File: src/rtl/layer_sequencer_if.sv
// Handshake bundle between the layer sequencer and its sample source, layer engines and result consumer.
interface layer_sequencer_if #(
  parameter int LAYERS = 3,
  parameter int CNTW   = 8
);
  logic              start_valid;
  logic              start_ready;
  logic              load_in;
  logic [LAYERS-1:0] layer_start;
  logic [LAYERS-1:0] layer_done;
  logic [2:0]        cur_layer;
  logic              busy;
  logic              result_valid;
  logic              result_ready;
  logic              error;
  logic              clear_err;
  logic [CNTW-1:0]   sample_count;

  // Environment side: sample source, layer engines, result consumer.
  modport master (
    output start_valid, layer_done, result_ready, clear_err,
    input  start_ready, load_in, layer_start, cur_layer, busy,
           result_valid, error, sample_count
  );

  // Sequencer side.
  modport slave (
    input  start_valid, layer_done, result_ready, clear_err,
    output start_ready, load_in, layer_start, cur_layer, busy,
           result_valid, error, sample_count
  );
endinterface

File: src/rtl/layer_sequencer.sv
// Steps one input sample through LAYERS compute layers in order, with a per-layer
// completion timeout, a result handshake and a wrapping completed-sample counter.
//
// state | meaning
// IDLE  | ready for a new sample
// LOAD  | one cycle: input bus captured into the first-layer register
// START | one cycle: launch layer cur_layer
// WAIT  | awaiting layer_done[cur_layer], timer running
// DONE  | result held valid until the consumer takes it
// ERR   | layer timed out, held until clear_err
module layer_sequencer #(
  parameter int LAYERS  = 3,
  parameter int TIMEOUT = 1024,
  parameter int CNTW    = 8
) (
  input  logic              clk,
  input  logic              rst_n,
  layer_sequencer_if.slave  bus
);

  localparam int TW = $clog2(TIMEOUT);

  typedef enum logic [2:0] {
    S_IDLE  = 3'd0,
    S_LOAD  = 3'd1,
    S_START = 3'd2,
    S_WAIT  = 3'd3,
    S_DONE  = 3'd4,
    S_ERR   = 3'd5
  } state_t;

  state_t          state_q, state_d;
  logic [2:0]      cur_layer_q, cur_layer_d;
  logic [TW-1:0]   timer_q, timer_d;
  logic [CNTW-1:0] count_q, count_d;

  // Padded to 8 so a 3-bit layer index always selects in range.
  logic [7:0] done_pad;
  logic [7:0] start_pad;
  logic       done_sel;
  logic       last_layer;

  assign done_pad   = 8'(bus.layer_done);
  assign done_sel   = done_pad[cur_layer_q];
  assign start_pad  = 8'd1 << cur_layer_q;
  assign last_layer = (cur_layer_q == 3'(LAYERS - 1));

  always_ff @(posedge clk or negedge rst_n) begin
    if (!rst_n) begin
      state_q     <= S_IDLE;
      cur_layer_q <= '0;
      timer_q     <= '0;
      count_q     <= '0;
    end else begin
      state_q     <= state_d;
      cur_layer_q <= cur_layer_d;
      timer_q     <= timer_d;
      count_q     <= count_d;
    end
  end

  always_comb begin
    state_d     = state_q;
    cur_layer_d = cur_layer_q;
    timer_d     = timer_q;
    count_d     = count_q;
    case (state_q)
      S_IDLE: begin
        if (bus.start_valid) begin
          state_d     = S_LOAD;
          cur_layer_d = '0;
        end
      end
      S_LOAD:  state_d = S_START;
      S_START: begin
        state_d = S_WAIT;
        timer_d = '0;
      end
      S_WAIT: begin
        // A done arriving on the timeout cycle still counts as success.
        if (done_sel) begin
          if (last_layer) begin
            state_d = S_DONE;
            count_d = count_q + 1'b1;
          end else begin
            state_d     = S_START;
            cur_layer_d = cur_layer_q + 3'd1;
          end
        end else if (timer_q == TW'(TIMEOUT - 1)) begin
          state_d = S_ERR;
        end else begin
          timer_d = timer_q + 1'b1;
        end
      end
      S_DONE: if (bus.result_ready) state_d = S_IDLE;
      S_ERR:  if (bus.clear_err)    state_d = S_IDLE;
      default: state_d = S_IDLE;
    endcase
  end

  always_comb begin
    bus.start_ready  = 1'b0;
    bus.load_in      = 1'b0;
    bus.layer_start  = '0;
    bus.busy         = 1'b1;
    bus.result_valid = 1'b0;
    bus.error        = 1'b0;
    case (state_q)
      S_IDLE: begin
        bus.start_ready = 1'b1;
        bus.busy        = 1'b0;
      end
      S_LOAD:  bus.load_in      = 1'b1;
      S_START: bus.layer_start  = start_pad[LAYERS-1:0];
      S_DONE:  bus.result_valid = 1'b1;
      S_ERR:   bus.error        = 1'b1;
      default: ;
    endcase
  end

  assign bus.cur_layer    = cur_layer_q;
  assign bus.sample_count = count_q;

endmodule

File: src/flat_wrapper.sv
// flat-port wrapper written by rule: the top's interface ports become plain ports
module layer_sequencer_flat 
#(
  parameter int LAYERS  = 3,
  parameter int TIMEOUT = 1024,
  parameter int CNTW    = 8
)
  (clk, rst_n, bus_start_valid, bus_layer_done, bus_result_ready, bus_clear_err, bus_start_ready, bus_load_in, bus_layer_start, bus_cur_layer, bus_busy, bus_result_valid, bus_error, bus_sample_count);
  layer_sequencer_if #(.LAYERS(LAYERS), .CNTW(CNTW)) bus_i ();
  input  logic clk;
  input  logic rst_n;
  input wire logic [$bits(bus_i.start_valid)-1:0] bus_start_valid;
  input wire logic [$bits(bus_i.layer_done)-1:0] bus_layer_done;
  input wire logic [$bits(bus_i.result_ready)-1:0] bus_result_ready;
  input wire logic [$bits(bus_i.clear_err)-1:0] bus_clear_err;
  output wire logic [$bits(bus_i.start_ready)-1:0] bus_start_ready;
  output wire logic [$bits(bus_i.load_in)-1:0] bus_load_in;
  output wire logic [$bits(bus_i.layer_start)-1:0] bus_layer_start;
  output wire logic [$bits(bus_i.cur_layer)-1:0] bus_cur_layer;
  output wire logic [$bits(bus_i.busy)-1:0] bus_busy;
  output wire logic [$bits(bus_i.result_valid)-1:0] bus_result_valid;
  output wire logic [$bits(bus_i.error)-1:0] bus_error;
  output wire logic [$bits(bus_i.sample_count)-1:0] bus_sample_count;
  assign bus_i.start_valid = bus_start_valid;
  assign bus_i.layer_done = bus_layer_done;
  assign bus_i.result_ready = bus_result_ready;
  assign bus_i.clear_err = bus_clear_err;
  assign bus_start_ready = bus_i.start_ready;
  assign bus_load_in = bus_i.load_in;
  assign bus_layer_start = bus_i.layer_start;
  assign bus_cur_layer = bus_i.cur_layer;
  assign bus_busy = bus_i.busy;
  assign bus_result_valid = bus_i.result_valid;
  assign bus_error = bus_i.error;
  assign bus_sample_count = bus_i.sample_count;
  layer_sequencer #(.LAYERS(LAYERS), .TIMEOUT(TIMEOUT), .CNTW(CNTW)) u_core (.clk(clk), .rst_n(rst_n), .bus(bus_i));
endmodule
File: config.mk
export PLATFORM = asap7
export DESIGN_NAME = layer_sequencer_flat
export DESIGN_NICKNAME = d
export VERILOG_FILES = /design/src/rtl/layer_sequencer_if.sv /design/src/rtl/layer_sequencer.sv /design/src/flat_wrapper.sv
export SDC_FILE = /design/constraint.sdc
export NUM_CORES = 1
export LEC_CHECK = 0
export BUFFER_PORTS_ARGS = -buffer_cell BUFx2_ASAP7_75t_R
export CAP_MARGIN = 20
export CORE_MARGIN = 1
export CORE_UTILIZATION = 43
export CORNER = BC
export DETAILED_ROUTE_END_ITERATION = 7
export PLACE_DENSITY_LB_ADDON = 0.12
export SYNTH_ARGS = -nofsm -noshare
export SYNTH_HDL_FRONTEND = slang
export SYNTH_SLANG_ARGS = --single-unit
File: constraint.sdc
# times in ps, capacitances in fF
create_clock -name clk -period 650 [get_ports clk]
set_input_delay 97.5 -clock clk [delete_from_list [all_inputs] [get_ports clk]]
set_output_delay 97.5 -clock clk [all_outputs]
set_load 10 [all_outputs]
# == Word-level counts from Yosys, hierarchy flattened ==
# Cells that the tools add are included.
# totals
regBits,24
latchBits,0
ram_bits,0
mem_bits_ro,0
input_bits,8
output_inout_bits,19
memories,0
# classes
add_sub_neg,3
mul,0
n_div,0
order_cmp,1
eq_ne,15
shift,1
mux,22
bitwise,0
n_reduce_logical,7
# op_table
op,count
2-to-1 mux 3 bit,10
2-to-1 mux 10 bit,2
case mux 10 bit (2 select lines),1
case mux 3 bit (6 select lines),1
inequality test 2 bit (second input constant),6
adder 10 x 1 -> 10 bit (second input constant),1
equality test 10 bit (second input constant),1
equality test 3 x 2 -> 1 bit (second input constant),3
adder 8 x 1 -> 8 bit (second input constant),1
AND reduction 4 bit,2
equality test 3 bit (second input constant),2
2-to-1 mux 1 bit,6
case mux 3 bit (2 select lines),1
AND reduction 3 bit,2
less-than comparator 3 x 4 -> 1 bit (second input constant),1
nonzero test 2 bit,2
adder 3 x 1 -> 3 bit (second input constant),1
binary-select mux 1 bit (select 3 bit),1
equality test 3 x 1 -> 1 bit (second input constant),1
logical NOT 3 bit,1
inequality test 3 x 1 -> 1 bit (second input constant),1
left shift 1 x 3 -> 3 bit (first input constant),1
inequality test 2 x 1 -> 1 bit (second input constant),1

# == Depth between registers and ports, before layout ==
# Gate-level depths: netlist (run 1).
# logic_depth
depth_word,4
mapped_depth,7
mapped_depth_nobuf,5

# == Least setup slack after synthesis (run 1) ==
# No wires, ideal clock.
# synth_timing
path_type,register to output
start,register u_core.state_q[1]
end,output port bus_busy
arrival_time_ps,151.3
required_ps,552.5
path_slack_ps,401.2
path_stages_with_launch,4
path_buffers,1
cell_sequence,DFFASRHQNx1 BUFx2 AND3x1 INVx1
# synth_between
elab_chain_len,2
# synth_rtl
item,line_no,text
start: declaration,layer_sequencer.sv:32,"state_t state_q, state_d;"
start signal: assignment,layer_sequencer.sv:55,state_q <= state_d;
logical NOT 3 bit,layer_sequencer.sv:108,case (state_q)
2-to-1 mux 1 bit,layer_sequencer.sv:108,
end: declaration,flat_wrapper.sv:20,output wire logic [$bits(bus_i.busy)-1:0] bus_busy;
# No other way between the ends.

# == Worst setup path after layout (run 1) ==
# layout_timing
start,register u_core.state_q[2]
end,output port bus_layer_start[1]
# layout_between
elab_chain_len,2
# layout_rtl
item,line_no,text
equality test 3 x 2 -> 1 bit,layer_sequencer.sv:108,
2-to-1 mux 3 bit,layer_sequencer.sv:108,
end: declaration,flat_wrapper.sv:18,output wire logic [$bits(bus_i.layer_start)-1:0] bus_layer_start;
# No other way between the ends.

==> results of run 1 <==
where the power goes:
part | internal, mW | total (mW) | switching (mW)
Combinational | 0.0526 | 0.155 | 0.103
Clock | 0.0132 | 0.0297 | 0.0165
Sequential | 0.0628 | 0.0858 | 0.0230
Total | 0.129 | 0.271 | 0.142
routing by layer:
| metal | GRT usage [%] | up-vias | wire length, um |
|---|---|---|---|
| M3 | 12.8 | 75 | 194 |
| M2 | 13.8 | 870 | 147 |
| M4 | 2.21 | 18 | 34 |
| M6 | 0 | 0 | 0 |
| M1 | - | 607 | - |
| M5 | 1.77 | 0 | 14 |
| M7 | 0 | - | 0 |
critical path: stages (launching register included):
cell and delay (ps):
DFFASRHQNx1_ASAP7_75t_R 65, NAND2x1_ASAP7_75t_R 23, NOR2x1_ASAP7_75t_R 24, AND4x1_ASAP7_75t_R 22, BUFx2_ASAP7_75t_R 25
final timing paths:
check,depth (start not counted),end,slack (ps)
max in group asynchronous,1,u_core.state_q[2],564
hold reg to reg,1,u_core.bus.sample_count[4],43
min in group asynchronous,1,u_core.timer_q[4],69
setup / recovery,4,bus_layer_start[1],355
setup reg to reg,5,u_core.timer_q[3],395
hold / removal,1,u_core.bus.sample_count[4],43
final cells by class:
class,count,area [um^2]
fillers,279,23.6
multi-input cells,96,10.8
flip-flops and latches,24,9.10
repair buffers,26,1.90
well taps,52,1.52
inverters,28,1.25
tie cells,24,1.05
clock buffers,4,0.394
synth_stat cells, drive strengths merged, types with 2 or more instances:
master	instances
AND3	13
NAND2	5
AND4	7
XNOR2	6
BUF	7
OR2	3
AO31	3
AOI21	2
AND2	7
AO21	6
INV	28
OR4	3
AOI211	2
OR3	10
OR5	3
OA211	2
NOR2	9
DFFASRHQN	24
OAI21	3
AO221	4
OAI22	2
cells by family after synthesis:
kind of cell / share of synthesized area [%]
flip-flops: 41.9
XOR/XNOR: 4.43
AND/OR/NAND/NOR: 26.6
AO/OA/AOI/OAI: 18.7
other: 0.201
buffers and inverters: 8.25
flip-flops by register name, summed over array words and instances (netlist names):
| register | flops |
|---|---|
| u_core.state_q | 3 |
| u_core.bus.cur_layer | 3 |
| u_core.bus.sample_count | 8 |
| u_core.timer_q | 10 |
metrics by stage:
step                      cells  hold slack, ps  cell area, um^2  util, %
after floorplan             179            40.1             22.7        -
after global placement      250            41.8             25.6     51.6
after detailed placement    250            42.9             25.6     51.6
after CTS                   254            43.4             26.0     52.4
after global routing        254            45.4             26.0     52.4
final                       254            43.0             26.0     52.4
==> reports/results.md, run 1 <==
• DP HPWL: 298 um
• sequential cell area fraction in the yosys report: 41.9%
• Tmin final: 295 ps
• start-to-end type of the worst setup path: register to output pin
• Bufs on Longest Clock Path: 2
• number of clock buffers inserted by TritonCTS: 3
• total number of H-tree levels: 1
• Site Rows: 26
• Pwr Total: 0.271 mW
• beginning of the worst hold path: u_core.bus.sample_count[4]
• leading area contributor after synthesis: DFFASRHQNx1_ASAP7_75t_R
• overall die height: 9.11 um
• antenna cell count: 0
• leading cell types in the layout, fill and taps excluded: 29 x BUFx2_ASAP7_75t_R, 26 x INVx1_ASAP7_75t_R, 24 x DFFASRHQNx1_ASAP7_75t_R, 24 x TIEHIx1_ASAP7_75t_R, 13 x AND3x1_ASAP7_75t_R
• initial DRC count: 12
• Slew headroom: 69.1%
• Fmax achieved: 3390 MHz
• Static Leak: 12.4 nW
• core outline area: 49.7 um^2
• via count: 1570
• final setup TNS: 0 ps
• clock-pin slew reported for the worst setup and hold paths after clock tree synthesis: 29 ps
• top-level I/O count: 27
• Layout Area Growth over Synthesis: 19.6%
• wire length of the first global-routing pass: 653 um
• maximum fanout count along the critical path: 7
• startpoint of the worst register-to-register path: u_core.bus.cur_layer[1]
• WP data required: 553 ps
• number of clock sinks: 24
• leading post-synthesis cells by cell area: DFFASRHQNx1_ASAP7_75t_R 42%, AND3x1_ASAP7_75t_R 5.2%, INVx1_ASAP7_75t_R 5.2%, XNOR2x2_ASAP7_75t_R 4.4%, NOR2x1_ASAP7_75t_R 3.6%
• power per cell area: 10400 mW/mm^2
• primary flip-flop cell chosen by synthesis mapping: DFFASRHQNx1_ASAP7_75t_R
• result of the run: completed
• Critical Path AT: 198 ps
• root buffer cell: BUFx2_ASAP7_75t_R
• number of setup violations in the final report: 0
• Netlist cell types: 35
• Final Hold Fails: 0
• post-place setup slack: 374 ps
• register bit total from synthesis: 24
• insertion delay to the later sink of the worst-skew pair: 36 ps
• Port Buffer Count: 26
• GRT overflow: 0
• Initial Util: 43.8%
• beginning of the critical path: u_core.state_q[2]
• Min-Delay Path Class: register to register
• capturing element type of the critical path: output pin
• number of vias per cell after detailed routing: 6.18
• die area: 83.0 um^2
• VDD IR max: 1.39 mV
• post-route DRC violation count: 0
• number of max-cap violations: 0
• synthesis warning total: 1
• async set-or-reset flop fraction in the synthesized netlist: 100%
• largest net degree at the start of global routing: 25
• clock tree from TritonCTS: built
• kind of launch point of the worst setup path: register
• Gates resized, CTS repair: 0
• Post-layout nets: 211
• Die W: 9.11 um
• area share of the leading cell type in the synthesized netlist: 41.9%
• Final Routed Wirelength: 391 um
• gp weighted congestion: 0.527
• vias in the first global route: 1481
• Worst-Margin Slew: 98.7 ps
• Final Skew: 3.18 ps
• average wire per standard cell: 1.54 um
• Cell Area, Synth: 21.7 um^2
• post-CTS setup repair buffer count: 0
• share of cells above drive strength 1: 32.7%
• number of detailed-route iterations in the first pass: 4
• number of hold-repair buffers added at the cts stage: 0
• most frequent standard cell in the layout excluding fill and tap cells: BUFx2_ASAP7_75t_R
• Synth Instances: 156
• ratio of final minimum period to clock period: 45.4%
• synthesized area divided by synthesized cell count: 0.139 um^2
• Overall Global Routing Usage: 6.30%
• RSZ-0062 raised after global routing: no
• post-route antenna net violation count: 0
• Slew Viols, Final: 0
• minimum setup slack in the final design: 355 ps
Note: power is estimated with default switching activity, not from simulation.
==> inputs of run 2 (changes only) <==
--- a/config.mk
+++ b/config.mk
@@ -5,6 +5,7 @@
 export SDC_FILE = /design/constraint.sdc
 export NUM_CORES = 1
 export LEC_CHECK = 0
+export ABC_AREA = 1
 export BUFFER_PORTS_ARGS = -buffer_cell BUFx2_ASAP7_75t_R
 export CAP_MARGIN = 20
 export CORE_MARGIN = 1
==> constraint.sdc (replaced) <==
# times in ps, capacitances in fF
create_clock -name clk -period 290 [get_ports clk]
set_input_delay 43.5 -clock clk [delete_from_list [all_inputs] [get_ports clk]]
set_output_delay 43.5 -clock clk [all_outputs]
set_load 10 [all_outputs]
==> run 2 against run 1 <==
Synthesized cell count up 33%. Largest power group unchanged. Non-clock buffer count grew 2. Combinational power grew to 2.8 times the previous value. Largest cell class unchanged.
==> reports/results.md, run 2 <==
• leading cell types in the layout, fill and taps excluded: 32 x NAND2x1_ASAP7_75t_R, 29 x INVx1_ASAP7_75t_R, 29 x BUFx2_ASAP7_75t_R, 24 x DFFASRHQNx1_ASAP7_75t_R, 24 x TIEHIx1_ASAP7_75t_R
• RSZ-0062 raised after global routing: no
• top-level I/O count: 27
• insertion delay to the later sink of the worst-skew pair: 38 ps
• largest net degree at the start of global routing: 25
• share of cells above drive strength 1: 24.4%
• part of the power in the clock network: 10.7%
• power per cell area: 21200 mW/mm^2
• Layout Area Growth over Synthesis: 15.8%
• total number of H-tree levels: 1
• Static Leak: 15.8 nW
• internal power of the cells: 0.286 mW
• Initial Util: 43.9%
• Netlist cell types: 28
• average wire per standard cell: 1.49 um
• maximum fanout count along the critical path: 11
• Post-layout nets: 263
• leading area contributor after synthesis: DFFASRHQNx1_ASAP7_75t_R
• switching power of the nets: 0.384 mW
• Critical Path AT: 263 ps
• initial DRC count: 33
• Bufs on Longest Clock Path: 2
• gp weighted congestion: 0.533
• async set-or-reset flop fraction in the synthesized netlist: 100%
• number of clock sinks: 24
• register share of total power: 24.8%
• result of the run: completed
• DP HPWL: 356 um
• proportion of total power due to net switching: 57.3%
• Site Rows: 29
• Final Routed Wirelength: 465 um
• post-CTS setup repair buffer count: 0
• minimum setup slack in the final design: 52.0 ps
• number of vias per cell after detailed routing: 5.76
• sequential cell area fraction in the yosys report: 33.3%
• Final Skew: 3.67 ps
• final cell utilization of the core: 50.8%
• Port Buffer Count: 26
• ratio of final minimum period to clock period: 82.1%
• Fmax achieved: 4200 MHz
• most common cell in the synthesized netlist: NAND2x1_ASAP7_75t_R
• overall die height: 9.97 um
• commonest cells in the netlist: 32 x NAND2x1_ASAP7_75t_R, 29 x INVx1_ASAP7_75t_R, 24 x DFFASRHQNx1_ASAP7_75t_R
• die area: 99.3 um^2
• wire length of the first global-routing pass: 798 um
• Worst-Margin Slew: 113 ps
• Synth Instances: 208
• WP data required: 315 ps
• leading post-synthesis cells by cell area: DFFASRHQNx1_ASAP7_75t_R 33%, NAND2x1_ASAP7_75t_R 10%, OAI21x1_ASAP7_75t_R 7.3%, AND3x1_ASAP7_75t_R 6.1%, NOR2x1_ASAP7_75t_R 5.8%
• number of max-cap violations: 0
• most frequent standard cell in the layout excluding fill and tap cells: NAND2x1_ASAP7_75t_R
• final setup TNS: 0 ps
• Die W: 9.97 um
• GRT overflow: 0
• VDD IR max: 4.90 mV
• number of detailed-route iterations in the first pass: 2
• fill count: 382
• clock-pin slew reported for the worst setup and hold paths after clock tree synthesis: 32 ps
• root buffer cell: BUFx2_ASAP7_75t_R
• Min-Delay Path Class: input port to async pin
• kind of launch point of the worst setup path: register
• antenna cell count: 0
• Overall Global Routing Usage: 6.18%
• post-route DRC violation count: 0
• synthesis warning total: 1
• Gates resized, CTS repair: 0
• Largest register FFs: 10
• combinational share of power: 64.5%
• number of hold-repair buffers added at the cts stage: 0
• capturing element type of the critical path: register
• vias in the first global route: 1747
• Final Hold Fails: 0
• synthesized area divided by synthesized cell count: 0.131 um^2
• register bit total from synthesis: 24
• via count: 1796
• number of clock buffers inserted by TritonCTS: 3
• most flop-heavy register: u_core.timer_q
• primary flip-flop cell chosen by synthesis mapping: DFFASRHQNx1_ASAP7_75t_R
• Slew Viols, Final: 0
• start-to-end type of the worst setup path: register to register
• Slew headroom: 64.6%
• area share of the leading cell type in the synthesized netlist: 33.3%
• Tmin final: 238 ps
• post-route antenna net violation count: 0
• post-place setup slack: 57.8 ps
• Cell Area, Synth: 27.3 um^2
• r2r setup slk: 52 ps
• number of setup violations in the final report: 0
• core outline area: 62.2 um^2
• clock tree from TritonCTS: built
run 2: changes by cell type after synthesis, sizes merged, moves of 7 or more:
cell and delta:
OAI21 +14, XOR2 +8, NAND3 +8, NOR2 +14, OR3 -10, NAND2 +31, AOI21 +7
run 2: logic make-up (layout without fill, tap and decap cells):
logic type                count (synthesis)  in the layout  share of synthesized area (%)
DFF                                      24             24                           33.3
xor gates and xnor gates                  8              8                           4.75
and+or+nand+nor                          95             95                           36.8
other                                     1             24                          0.160
AOI/OAI and AO/OA                        37             37                           15.9
buffers and inverters                    43             66                           9.08
run 2: final cells by class:
type | instances | area [um^2] | area share, %
Timing Repair Buffer | 28 | 2.07 | 6.55
Clock buffer | 4 | 0.394 | 1.25
Multi-Input combinational cell | 140 | 15.7 | 49.6
Tie cell | 24 | 1.05 | 3.32
Sequential cell | 24 | 9.10 | 28.8
Inverter | 34 | 1.62 | 5.12
Tap cell | 58 | 1.69 | 5.35
run 2: metal layers:
metal	part of all wire (%)	wire length, um	up-vias	GRT usage (%)
M1	-	-	717	-
M2	43	200	1007	14.9
M3	48	222	59	11.7
M4	6.7	31	13	1.93
M5	2.4	11	0	1.50
M6	0	0	0	0
M7	0	0	-	0
run 2: path summary, 6_finish.rpt:
check	from	end	cells past startpoint
min in group clk	bus_clear_err	u_core.state_q[2]	4
max reg2reg	u_core.bus.cur_layer[0]	u_core.timer_q[0]	8
max	u_core.bus.cur_layer[0]	u_core.timer_q[0]	8
min	rst_n	u_core.bus.sample_count[3]	1
max in group asynchronous	rst_n	u_core.timer_q[1]	1
min reg2reg	u_core.bus.sample_count[0]	u_core.bus.sample_count[0]	1
run 2: critical path, cell delays in order (launching register included):
cell and delay (ps):
DFFASRHQNx1_ASAP7_75t_R 76, INVx6_ASAP7_75t_R 11, NOR2x2_ASAP7_75t_R 12, NAND2x2_ASAP7_75t_R 10, INVx1_ASAP7_75t_R 9, OAI21x1_ASAP7_75t_R 13
NAND3x1_ASAP7_75t_R 58, NAND2x1_ASAP7_75t_R 21, AOI21x1_ASAP7_75t_R 12
run 2: power groups by stage:
stage	clock (mW)	sequential (mW)	combinational (mW)
after CTS	0.0723	0.166	0.435
after floorplan	0	0.160	0.429
final	0.0719	0.166	0.432
after global routing	0.0759	0.168	0.451
after global placement	0	0.169	0.435
after detailed placement	0	0.169	0.434
run 2: through the flow:
| step | hold WS [ps] | instances | power (mW) | cell area [um^2] |
|---|---|---|---|---|
| floorplan | 26.6 | 231 | 0.590 | 28.3 |
| global placement | 45.5 | 308 | 0.604 | 31.2 |
| detailed placement | 45.8 | 308 | 0.603 | 31.2 |
| CTS | 14.2 | 312 | 0.674 | 31.6 |
| global route | 12.8 | 312 | 0.695 | 31.6 |
| finish | 13.2 | 312 | 0.670 | 31.6 |
==> inputs of run 3 (changes only) <==
==> constraint.sdc (replaced) <==
# times in ps, capacitances in fF
create_clock -name clk -period 250 [get_ports clk]
set_input_delay 37.5 -clock clk [delete_from_list [all_inputs] [get_ports clk]]
set_output_delay 37.5 -clock clk [all_outputs]
set_load 10 [all_outputs]
==> run 3 against run 2 <==
Global-route usage is 0.16 points lower. Sequential power is 16% higher. Count of clock-buffer cells in the layout is 1 lower. Design area hardly changed. Register-to-register slack worse by 26 ps. Sequential cell count stayed put. First-iteration DRC count is 55% lower. Power is 14% higher. Utilization hardly changed. Combinational power is 17% higher. Largest cell class unchanged.
==> reports/results.md, run 3 (synthesis results as in run 2) <==
• result of the run: completed
• via count: 1734
• kind of launch point of the worst setup path: register
• total number of H-tree levels: 1
• Critical Path AT: 191 ps
• VDD IR max: 6.28 mV
• switching power of the nets: 0.446 mW
• Fmax achieved: 4370 MHz
• wire length of the first global-routing pass: 760 um
• Site Rows: 29
• overall die height: 9.97 um
• internal power of the cells: 0.318 mW
• Bufs on Longest Clock Path: 2
• Slew headroom: 74.0%
• Worst-Margin Slew: 83.3 ps
• final setup TNS: 0 ps
• top-level I/O count: 27
• Initial Util: 43.9%
• gp weighted congestion: 0.505
• core outline area: 62.2 um^2
• register share of total power: 25.2%
• worst path bufs/invs: 2
• Tmin final: 229 ps
• Final Hold Fails: 0
• worst hold margin: 4.74 ps
• number of max-cap violations: 0
• number of setup violations in the final report: 0
• part of the power in the clock network: 8.7%
• ratio of final minimum period to clock period: 91.6%
• Static Leak: 15.8 nW
• Overall Global Routing Usage: 6.02%
• Port Buffer Count: 26
• Final Routed Wirelength: 456 um
• combinational share of power: 66.1%
• DP HPWL: 357 um
• Gates resized, CTS repair: 0
• antenna cell count: 0
• Layout Area Growth over Synthesis: 15.7%
• leading cell types in the layout, fill and taps excluded: 32 x NAND2x1_ASAP7_75t_R, 29 x INVx1_ASAP7_75t_R, 29 x BUFx2_ASAP7_75t_R, 24 x DFFASRHQNx1_ASAP7_75t_R, 24 x TIEHIx1_ASAP7_75t_R
• GRT overflow: 0
• critical-path cell with the highest stage delay: DFFASRHQNx1_ASAP7_75t_R
• largest net degree at the start of global routing: 25
• r2r setup slk: 26 ps
• fill count: 368
• maximum fanout count along the critical path: 5
• Crit path max-delay family: flip-flops
• area of combinational cells with multiple inputs: 15.7 um^2
• Largest register FFs: 10
• power per cell area: 24200 mW/mm^2
• max incr delay on CP: 67 ps
• average wire per standard cell: 1.46 um
• capturing element type of the critical path: output pin
• post-route M2 wirelength: 179 um
• insertion delay to the later sink of the worst-skew pair: 38 ps
• number of clock buffers inserted by TritonCTS: 3
• start-to-end type of the worst setup path: register to output pin
• flip-flop and latch area: 9.10 um^2
• post-CTS setup repair buffer count: 0
• root buffer cell: BUFx2_ASAP7_75t_R
• RSZ-0062 raised after global routing: no
• most flop-heavy register: u_core.timer_q
• share of cells above drive strength 1: 24.7%
• Post-layout nets: 264
• number of detailed-route iterations in the first pass: 3
• clock tree from TritonCTS: built
• initial DRC count: 15
• number of clock sinks: 24
• wire length on M3: 231 um
• proportion of total power due to net switching: 58.4%
• WP data required: 213 ps
• worst path cell trace: INVx2 -> AND3x1 -> AND2x2 -> BUFx2
• post-route DRC violation count: 0
• die area: 99.3 um^2
• Min-Delay Path Class: input port to async pin
• Detail Route M4 WL: 33 um
• Final Skew: 4.19 ps
• post-route antenna net violation count: 0
• vias in the first global route: 1720
• number of hold-repair buffers added at the cts stage: 0
• Slew Viols, Final: 0
• Die W: 9.97 um
• number of vias per cell after detailed routing: 5.54
• most frequent standard cell in the layout excluding fill and tap cells: NAND2x1_ASAP7_75t_R
• clock-pin slew reported for the worst setup and hold paths after clock tree synthesis: 33 ps
==> run 3: power by group through the flow <==
| stage | clock network, mW | registers (mW) | logic (mW) |
|---|---|---|---|
| 6_report | 0.0668 | 0.193 | 0.505 |
| 2_1_floorplan | 0 | 0.186 | 0.498 |
| 3_5_place_dp | 0 | 0.197 | 0.508 |
| 3_3_place_gp | 0 | 0.196 | 0.510 |
| 4_1_cts | 0.0695 | 0.193 | 0.509 |
| 5_1_grt | 0.0727 | 0.195 | 0.526 |
==> run 3: metal layers <==
layer | share of wire [%] | vias up | GRT usage, %
M4 | 7.2 | 13 | 1.97
M5 | 2.6 | 0 | 1.80
M2 | 39 | 939 | 12.9
M1 | - | 720 | -
M6 | 0 | 0 | 0
M3 | 51 | 62 | 12.6
M7 | 0 | - | 0
==> run 3: cell type report <==
type,instances,area share (%)
Clock buffer,3,0.693
Timing Repair Buffer,29,6.83
Tap cell,58,5.36
Clock inverter,1,0.231
Sequential cell,24,28.8
Multi-Input combinational cell,140,49.6
Tie cell,24,3.32
Inverter,34,5.12
==> run 3: worst paths after layout <==
| kind | start | to | depth (start not counted) |
|---|---|---|---|
| worst max register to register | u_core.bus.cur_layer[0] | u_core.timer_q[5] | 9 |
| max in group asynchronous | rst_n | u_core.state_q[0] | 1 |
| worst min register to register | u_core.bus.sample_count[0] | u_core.bus.sample_count[0] | 1 |
| min in group clk | bus_clear_err | u_core.state_q[2] | 4 |
| worst min-delay path | rst_n | u_core.bus.sample_count[6] | 1 |
| worst max-delay path | u_core.bus.cur_layer[1] | bus_layer_start[2] | 4 |
==> run 3: stage by stage <==
| stage | worst slack (ps) | total power [mW] | util (%) | cell area [um^2] | instances |
|---|---|---|---|---|---|
| CTS | 19.7 | 0.772 | 50.8 | 31.6 | 313 |
| detailed placement | 33.7 | 0.704 | 50.3 | 31.3 | 309 |
| floorplan | 44.3 | 0.684 | - | 28.3 | 231 |
| global placement | 36.2 | 0.705 | 50.3 | 31.3 | 309 |
| global route | 14.5 | 0.794 | 50.8 | 31.6 | 313 |
| finish | 21.0 | 0.765 | 50.8 | 31.6 | 313 |
